### config.mk
export PLATFORM = ihp-sg13g2
export DESIGN_NAME = mem_access_stage
export DESIGN_NICKNAME = d
export VERILOG_FILES = /design/src/rtl/mem_access_stage_pkg.sv /design/src/rtl/mem_wait_timer.sv /design/src/rtl/mem_access_stage.sv
export SDC_FILE = /design/constraint.sdc
export NUM_CORES = 1
export LEC_CHECK = 0
export BUFFER_PORTS_ARGS = -buffer_cell sg13g2_buf_2
export CAP_MARGIN = 40
export CELL_PAD_IN_SITES_DETAIL_PLACEMENT = 0
export CELL_PAD_IN_SITES_GLOBAL_PLACEMENT = 1
export CORE_MARGIN = 17
export CORE_UTILIZATION = 31
export DETAILED_ROUTE_END_ITERATION = 6
export PLACE_DENSITY = 0.83
export RECOVER_POWER = 25
export SLEW_MARGIN = 20
export SYNTH_ARGS = -nofsm -noshare
export SYNTH_HDL_FRONTEND = slang
export SYNTH_HIERARCHICAL = 1
export SYNTH_SLANG_ARGS = --single-unit
### constraint.sdc
create_clock -name clk -period 2 [get_ports clk]
set_clock_uncertainty 0.1 [all_clocks]
set_input_delay 0.1 -clock clk [delete_from_list [all_inputs] [get_ports clk]]
set_output_delay 0.1 -clock clk [all_outputs]
set_load 0.01 [all_outputs]
### src/rtl/mem_access_stage_pkg.sv
// Shared definitions for the MEM stage: FSM state codes, default timeout and
// the word-alignment helper. The hazard unit imports the same package.
package mem_access_stage_pkg;

   typedef enum logic {
      ST_IDLE = 1'b0,
      ST_WAIT = 1'b1
   } mem_state_e;

   localparam int MAX_WAIT_DEF = 16;

   function automatic logic word_aligned(input logic [1:0] lsb);
      return (lsb == 2'b00);
   endfunction

endpackage

### src/rtl/mem_wait_timer.sv
// Wait-state counter for the MEM stage: counts stalled cycles of one access
// and flags the cycle in which the access has used up its budget.
module mem_wait_timer #(
   parameter int MAX_WAIT = 16,
   parameter int CNT_W    = $clog2(MAX_WAIT)
) (
   input  logic clk,
   input  logic reset,
   input  logic clear,
   input  logic inc,
   output logic expired
);

   logic [CNT_W-1:0] cnt_q;
   logic [CNT_W-1:0] cnt_d;

   always_comb begin
      cnt_d = cnt_q;
      if (clear) begin
         cnt_d = '0;
      end else if (inc) begin
         cnt_d = cnt_q + CNT_W'(1);
      end
   end

   always_ff @(posedge clk or posedge reset) begin
      if (reset) begin
         cnt_q <= '0;
      end else begin
         cnt_q <= cnt_d;
      end
   end

   assign expired = (cnt_q == CNT_W'(MAX_WAIT - 1));

endmodule

### src/rtl/mem_access_stage.sv
// MEM pipeline stage: issues data-memory requests for loads/stores, stalls
// upstream on wait states, and registers results into MEM/WB.
module mem_access_stage
   import mem_access_stage_pkg::*;
#(
   parameter int DATA_W   = 32,
   parameter int REG_W    = 5,
   parameter int MAX_WAIT = MAX_WAIT_DEF
) (
   input  logic              clk,
   input  logic              reset,
   input  logic [DATA_W-1:0] ALUout_i,
   input  logic [DATA_W-1:0] Op2_i,
   input  logic [REG_W-1:0]  RegDest_i,
   input  logic              RegWrite_i,
   input  logic              MemRead_i,
   input  logic              MemWrite_i,
   input  logic              MemtoReg_i,
   output logic              mem_req,
   output logic              mem_we,
   output logic [DATA_W-1:0] mem_addr,
   output logic [DATA_W-1:0] mem_wdata,
   input  logic              mem_ack,
   input  logic [DATA_W-1:0] mem_rdata,
   output logic              stall_o,
   output logic [DATA_W-1:0] MemData_o,
   output logic [DATA_W-1:0] ALUout_o,
   output logic [REG_W-1:0]  RegDest_o,
   output logic              regWrite_o,
   output logic              MemtoReg_o,
   output logic              err_misalign,
   output logic              err_timeout
);

   mem_state_e state_q, state_d;

   logic memop, is_load, aligned, req_ok, misalign;
   logic ack_hit, timeout, stall, expired;

   logic [DATA_W-1:0] mem_data_q, mem_data_d;
   logic [DATA_W-1:0] alu_out_q, alu_out_d;
   logic [REG_W-1:0]  reg_dest_q, reg_dest_d;
   logic              reg_write_q, reg_write_d;
   logic              memto_reg_q, memto_reg_d;
   logic              err_misalign_q, err_misalign_d;
   logic              err_timeout_q, err_timeout_d;

   mem_wait_timer #(
      .MAX_WAIT (MAX_WAIT)
   ) u_timer (
      .clk     (clk),
      .reset   (reset),
      .clear   (~stall),
      .inc     (stall),
      .expired (expired)
   );

   // Request decode and FSM next state. Reset gates the request so an
   // in-flight access is abandoned the moment reset rises.
   always_comb begin
      memop    = MemRead_i | MemWrite_i;
      is_load  = MemRead_i & ~MemWrite_i;
      aligned  = word_aligned(ALUout_i[1:0]);
      misalign = memop & ~aligned;
      req_ok   = memop & aligned & ~reset;
      ack_hit  = req_ok & mem_ack;
      timeout  = req_ok & ~mem_ack & (state_q == ST_WAIT) & expired;
      stall    = req_ok & ~mem_ack & ~timeout;
      state_d  = state_q;
      case (state_q)
         ST_IDLE: if (stall) state_d = ST_WAIT;
         ST_WAIT: if (!stall) state_d = ST_IDLE;
         default: state_d = ST_IDLE;
      endcase
   end

   always_ff @(posedge clk or posedge reset) begin
      if (reset) begin
         state_q <= ST_IDLE;
      end else begin
         state_q <= state_d;
      end
   end

   // MEM/WB next values: a stalled, misaligned or timed-out instruction is
   // turned into a bubble so it can never write back.
   always_comb begin
      alu_out_d      = ALUout_i;
      reg_dest_d     = RegDest_i;
      memto_reg_d    = MemtoReg_i;
      reg_write_d    = RegWrite_i & ~(stall | misalign | timeout);
      mem_data_d     = (ack_hit & is_load) ? mem_rdata : mem_data_q;
      err_misalign_d = err_misalign_q | misalign;
      err_timeout_d  = err_timeout_q | timeout;
   end

   always_ff @(posedge clk or posedge reset) begin
      if (reset) begin
         mem_data_q     <= '0;
         alu_out_q      <= '0;
         reg_dest_q     <= '0;
         reg_write_q    <= 1'b0;
         memto_reg_q    <= 1'b0;
         err_misalign_q <= 1'b0;
         err_timeout_q  <= 1'b0;
      end else begin
         mem_data_q     <= mem_data_d;
         alu_out_q      <= alu_out_d;
         reg_dest_q     <= reg_dest_d;
         reg_write_q    <= reg_write_d;
         memto_reg_q    <= memto_reg_d;
         err_misalign_q <= err_misalign_d;
         err_timeout_q  <= err_timeout_d;
      end
   end

   assign mem_req      = req_ok;
   assign mem_we       = req_ok & MemWrite_i;
   assign mem_addr     = ALUout_i;
   assign mem_wdata    = Op2_i;
   assign stall_o      = stall;
   assign MemData_o    = mem_data_q;
   assign ALUout_o     = alu_out_q;
   assign RegDest_o    = reg_dest_q;
   assign regWrite_o   = reg_write_q;
   assign MemtoReg_o   = memto_reg_q;
   assign err_misalign = err_misalign_q;
   assign err_timeout  = err_timeout_q;

endmodule

==> results of run 1 <==
placed cells by master, fill, tap and decap left out:
cell type      count
nand4_1            1
nor3_2             1
mux2_2             2
xnor2_1            1
mux2_1            30
nor4_1             1
or2_1              2
and4_1             1
buf_8             16
dlygate4sd3_1     74
buf_1             42
nor2_1             9
dfrbpq_1          78
nand2_1            4
nand3_1            1
nor3_1             2
xor2_1             3
or3_2              1
buf_2            157
buf_4              3
and2_1             1
inv_1              6
stage by stage:
| stage | hold WS [ns] | util, % |
|---|---|---|
| after global placement | 0.0911 | 40.3 |
| final | 0.0109 | 49.9 |
| after global routing | 0.0105 | 49.9 |
| after floorplan | 0.0322 | - |
| after detailed placement | 0.0909 | 40.3 |
| after CTS | 0.00546 | 50.2 |
area by class of cell:
class,count,area (um2)
Clock inverter,2,10.9
Fill cell,875,8100
Inverter,4,21.8
Timing Repair Buffer,275,2970
Multi-Input combinational cell,60,858
Sequential cell,78,3820
Clock buffer,17,392
flip-flops by register name (all words and copies together), names as in the netlist:
signal and cells:
ALUout_o 32, MemData_o 32, RegDest_o 5, u_timer/cnt_q 4
MemtoReg_o 1, err_misalign 1, err_timeout 1, regWrite_o 1
state_q 1
repair_timing:
item,in CTS,in global routing
setup buffers,0,0
endpoints found under the setup margin,0,0
hold buffers,74,0
hold endpoints to repair,81,0
where the power goes:
| part | total, W | internal (W) | switching (W) |
|---|---|---|---|
| logic | 0.000450 | 0.000269 | 0.000180 |
| clock network | 0.00101 | 0.000605 | 0.000404 |
| registers | 0.00233 | 0.00228 | 0.0000469 |
| total | 0.00379 | 0.00315 | 0.000631 |
routing by layer:
| layer | vias up | global-route usage (%) | wire (um) |
|---|---|---|---|
| Metal5 | - | 0 | 0 |
| Metal3 | 41 | 10.1 | 5660 |
| Metal1 | 1140 | - | - |
| Metal4 | 0 | 0.170 | 208 |
| Metal2 | 1053 | 19.4 | 8250 |
worst paths after layout:
| check | depth (start not counted) | startpoint | end |
|---|---|---|---|
| worst max-delay path | 6 | ALUout_i[1] | stall_o |
| min in group asynchronous | 3 | reset | u_timer/cnt_q[0]$_DFFE_PP0P_ |
| worst min-delay path | 3 | MemWrite_i | MemData_o[14]$_DFFE_PP0P_ |
| max in group asynchronous | 5 | reset | MemData_o[14]$_DFFE_PP0P_ |
| worst min register to register | 1 | err_timeout$_DFF_PP0_ | err_timeout$_DFF_PP0_ |
| worst max register to register | 6 | u_timer/cnt_q[0]$_DFFE_PP0P_ | u_timer/cnt_q[3]$_DFFE_PP0P_ |
kinds of logic (layout without fill, tap and decap cells):
kind of cell  Yosys count  count (layout)  share of synthesized area [%]
simple gates           24              24                           4.12
xor+xnor                4               4                           1.11
flops                  78              78                           73.0
buf+inv                71             298                           10.6
mux                    32              32                           11.2
worst max-delay path: cells and delay by family:
kind | cells | cell delay (ns)
AND/OR/NAND/NOR | 3 | 0.60
buffers and inverters | 3 | 0.60
==> metrics, run 1 <==
GRT Resource Usage Total under 10%; crit path DAT about 1.3 ns; DRT Pass-1 Iters 4; cells along the critical path dlygate4sd3_1 > buf_1 > or3_2 > nor3_1 > and2_1 > buf_2; kind of critical path primary input to output pin; pre-CTS setup slack 0.607 ns; share of post-route cells with drive strength above 1 41.3%; Final Critical Period 1.50 ns; run status complete, but fails checks; Hold WC Path Type primary input to register; failing checks max-fanout violations; leading cell type by number of instances after synthesis dfrbpq_1; Synth Instances 209; Post-layout nets 544; Tot Pwr 0.00379 W; core area ~16000 um2; Crit path required time 1.80 ns; Ant. Diodes 0; die height about 160 um; Syn Area/Cell ~25 um2; distinct cell type count after synthesis 19; Root Buffer buf_4; sequential area share after synthesis 73.0%; drt wl/cell 32.4 um; CP max FO 6; Placer Congestion 0.582; Area after DPL between 6000 and 7000 um2; top-area cell type share of the netlist area 73.0%; Top FF cell, synth dfrbpq_1; dominant cell type by area after synthesis dfrbpq_1; Antenna Nets Post-Route 0; placed cell count between 300 and 400; Die X between 150 and 200 um; PortBufs 183; initial antenna violation count 0; cell area power density 469 nW/um2; setup TNS 0 ns; Worst path slowest cell dlygate4sd3_1; clock sinks between 70 and 80; TritonCTS clock tree built; fin crit share 74.9%; WL final 14100 um; Setup crit start kind primary input; largest net degree at the start of global routing 17; total congestion overflow 0; slowest stage delay, CP 0.37 ns; Max-cap violations 0; largest cells by area after synthesis dfrbpq_1 (73%), mux2_1 (10%), buf_1 (8.9%), buf_8 (1.4%), nor2_1 (1.2%); Slew HR between 80% and 90%; Worst-Margin Slew around 0.31 ns; final worst slack 0.503 ns; post-synthesis net count 317; H-tree depth 4; Initial Util 32.4%; #FFs+latches synth between 70 and 80; I/O pin count 248; Design Area, Final 8070 um2; Worst-path clk slew 0.03 ns; fin cells ~440; Vias 2234; Max VDD drop 0.00362 V; first-pass GRT wire length roughly 20000 um; final slew viol count 0; Tapcell Cnt 0; max-fanout violation count 1; Vias/cell 5.12; CTS max path bufs 2; count of final hold-check violations 0; R2R Setup Slk 0.89 ns; unrepaired setup endpoints after global routing false; clock latency on the worst-skew pair 0.33 ns; Post-synth top cells dfrbpq_1 (78), buf_1 (64), mux2_1 (30); die area 26900 um2; CP endpoint kind output pin; HPWL Detailed 10200 um; Lkg Pwr 584 nW; vias in the first global route 2537; CTS Buf Count 17; Peak Freq 668 MHz; CTS resizes 0; Residual DRC 0; Synth Cell Area 5240 um2; synth warn 4; row count 33; First DRT Iteration DRCs around 110; final setup violation count 0; P&R area growth vs syn 54.1%
Note: power is estimated with default switching activity, not from simulation.
==> run 2, diff against run 1 <==
clock period = 1.4 ns   (was 2 ns; I/O delays follow)
==> run 2 against run 1 <==
The flow still finishes with violations (max-fanout violations). Clock power rose by 41%. Total power is 43% higher. Worst setup slack worse by 0.49 ns. Register-to-register slack worse by 0.59 ns. Final cell count up 1.6%. Highest routed layer unchanged.
==> metrics, run 2 (same netlist as run 1, synthesis figures left out) <==
core area 16200 um2 (unchanged); Worst path slowest cell dlygate4sd3_1 (unchanged); delay-heaviest family, CP buffers and inverters (was simple AND/OR/NAND/NOR gates); share of post-route cells with drive strength above 1 43.3% (was 41.3%); Detail Route Metal3 WL 5550 um (was 5660 um); crit path buf inv count 4 (was 3); most common cell after layout, fill and taps aside buf_2 (unchanged); HPWL Detailed 10200 um (about the same); total net switching power 0.000880 W (was 0.000631 W); Max VDD drop 0.00474 V (was 0.00362 V); commonest non-fill, non-tap cells in the layout buf_2 (166), dfrbpq_1 (78), dlygate4sd3_1 (77), buf_1 (36), mux2_1 (30) (was buf_2 (157), dfrbpq_1 (78), dlygate4sd3_1 (74), buf_1 (42), mux2_1 (30)); slowest stage delay, CP 0.37 ns (about the same); worst r2r dst u_timer/cnt_q[1]$_DFFE_PP0P_ (was u_timer/cnt_q[3]$_DFFE_PP0P_); First DRT Iteration DRCs 82 (was 108); Metal2 wire length 8130 um (was 8250 um); Antenna Nets Post-Route 0 (unchanged); vias in the first global route 2471 (was 2537); Root Buffer buf_4 (unchanged); Comb pwr share 12.1% (was 11.9%); Vias 2203 (was 2234); Worst Hold Path Cells 4 (was 3); failing checks max-fanout violations (unchanged); Post-layout nets 551 (was 544); fin cells 443 (was 436); Flop pwr share 61.6% (was 61.5%); I/O pin count 248 (unchanged); clock sinks 78 (unchanged); cells along the critical path dlygate4sd3_1 > buf_2 > or3_2 > nor3_2 > buf_8 > mux2_1 > dlygate4sd3_1 (was dlygate4sd3_1 > buf_1 > or3_2 > nor3_1 > and2_1 > buf_2); Vias/cell 4.97 (was 5.12); WL final 13900 um (was 14100 um); P&R area growth vs syn 56.8% (was 54.1%); run status complete, but fails checks (unchanged); Hold WC Path Type primary input to register (unchanged); kind of critical path primary input to register (was primary input to output pin); hold slack 0.0354 ns (was 0.0109 ns); Int Pwr 0.00452 W (was 0.00315 W); Max-cap violations 0 (unchanged); Placer Congestion 0.576 (was 0.582); TritonCTS clock tree built (unchanged); Initial Util 32.4% (unchanged); HP Start reset (was MemWrite_i); Ant. Diodes 0 (unchanged); Peak Freq 723 MHz; cell area power density 658 nW/um2 (was 469 nW/um2); final slew viol count 0 (unchanged); Metal4 WL 196 um (was 208 um); largest net degree at the start of global routing 17 (unchanged); GRT Resource Usage Total 6.95% (was 7.15%); count of final hold-check violations 0 (unchanged); CP endpoint kind register (was output pin); PortBufs 183 (unchanged); total congestion overflow 0 (unchanged); H-tree depth 4 (unchanged); unrepaired setup endpoints after global routing false (unchanged); most used cell, CP dlygate4sd3_1; Lkg Pwr 583 nW (was 584 nW); DRT Pass-1 Iters 4 (unchanged); R2R Setup Slk 0.30 ns (was 0.89 ns); setup TNS 0 ns (unchanged); clock share of power 26.3% (was 26.7%); max-fanout violation count 1 (unchanged); Tot Pwr 0.00540 W (was 0.00379 W); Final Critical Period between 1 and 1.5 ns; Hold Crit Endpoint err_timeout$_DFF_PP0_ (was MemData_o[14]$_DFFE_PP0P_); Die X 164 um (unchanged); clock latency on the worst-skew pair 0.33 ns (about the same); die height 164 um (unchanged); Crit path required time 1.51 ns (was 1.80 ns); CTS max path bufs 2 (unchanged); launch point of the worst reg-to-reg path u_timer/cnt_q[0]$_DFFE_PP0P_ (unchanged); Tapcell Cnt 0 (unchanged); Worst-path clk slew 0.03 ns (about the same); switching portion of total power 16.3% (was 16.7%); Residual DRC 0 (unchanged); Worst-Margin Slew 0.225 ns (was 0.313 ns); first-pass GRT wire length 19800 um (was 20300 um); die area 26900 um2 (unchanged); initial antenna violation count 0 (unchanged); row count 33 (unchanged); fin crit share 98.9%; drt wl/cell 31.3 um (was 32.4 um); Slew HR 91.0% (was 87.5%); placed cell count 345 (was 343); CTS Buf Count 17 (unchanged); CP max FO 5 (was 6); R2R cell count 7 (was 6); Setup crit start kind primary input (unchanged); crit path DAT 1.50 ns (was 1.30 ns); final setup violation count 0 (unchanged)
==> run 2: worst max-delay path by stage <==
| stage | startpoint | cells after the start | slack [ns] | endpoint |
|---|---|---|---|---|
| after floorplan | reset | 6 | 0.26 | u_timer/cnt_q[3]$_DFFE_PP0P_ |
| after global routing | ALUout_i[0] | 7 | 0.01 | MemData_o[0]$_DFFE_PP0P_ |
| after CTS | ALUout_i[1] | 7 | 0.01 | MemData_o[0]$_DFFE_PP0P_ |
| after global placement | reset | 8 | 0.14 | u_timer/cnt_q[1]$_DFFE_PP0P_ |
| after detailed placement | reset | 7 | 0.12 | u_timer/cnt_q[3]$_DFFE_PP0P_ |
| final | ALUout_i[0] | 7 | 0.02 | MemData_o[0]$_DFFE_PP0P_ |
==> run 2: what timing repair did <==
item,in CTS,in global routing
endpoints found under the setup margin,0,3
setup buffers,0,2
gates resized for setup,0,1
hold endpoints to repair,84,0
hold buffers,77,0
==> run 2: per-stage QoR <==
step | utilization [%] | setup slack [ns] | cell area, um2
finish | 50.8 | 0.0161 | 8210
detailed placement | 40.5 | 0.125 | 6550
global route | 50.8 | 0.0141 | 8210
global placement | 40.5 | 0.144 | 6550
floorplan | - | 0.259 | 5240
CTS | 50.8 | 0.0112 | 8210
==> run 2: layout make-up <==
cell class / count / area (um2)
clock buffers: 17 / 392
clock inverters: 2 / 10.9
fillers: 843 / 7960
inverters: 4 / 23.6
multi-input cells: 60 / 865
flip-flops and latches: 78 / 3820
repair buffers: 282 / 3100
==> run 2: layer usage <==
layer,GRT usage [%],part of all wire (%),vias to the layer above
Metal3,9.85,40,34
Metal1,-,-,1150
Metal4,0.170,1.4,0
Metal2,18.8,59,1019
Metal5,0,0,-
==> run 2: power groups by stage <==
| stage | combinational, W | clock (W) | sequential, W |
|---|---|---|---|
| floorplan | 0.000182 | 0 | 0.00339 |
| global placement | 0.000514 | 0 | 0.00335 |
| detailed placement | 0.000519 | 0 | 0.00335 |
| CTS | 0.000659 | 0.00146 | 0.00333 |
| global route | 0.000702 | 0.00154 | 0.00334 |
| finish | 0.000655 | 0.00142 | 0.00333 |
==> run 2: worst register-to-register path: cells and delay by family (launching register included) <==
family	cells	stage delay, ns
xor gates and xnor gates	1	0.10
buffers and inverters	1	0.09
DFF	1	0.23
and+or+nand+nor	5	0.46
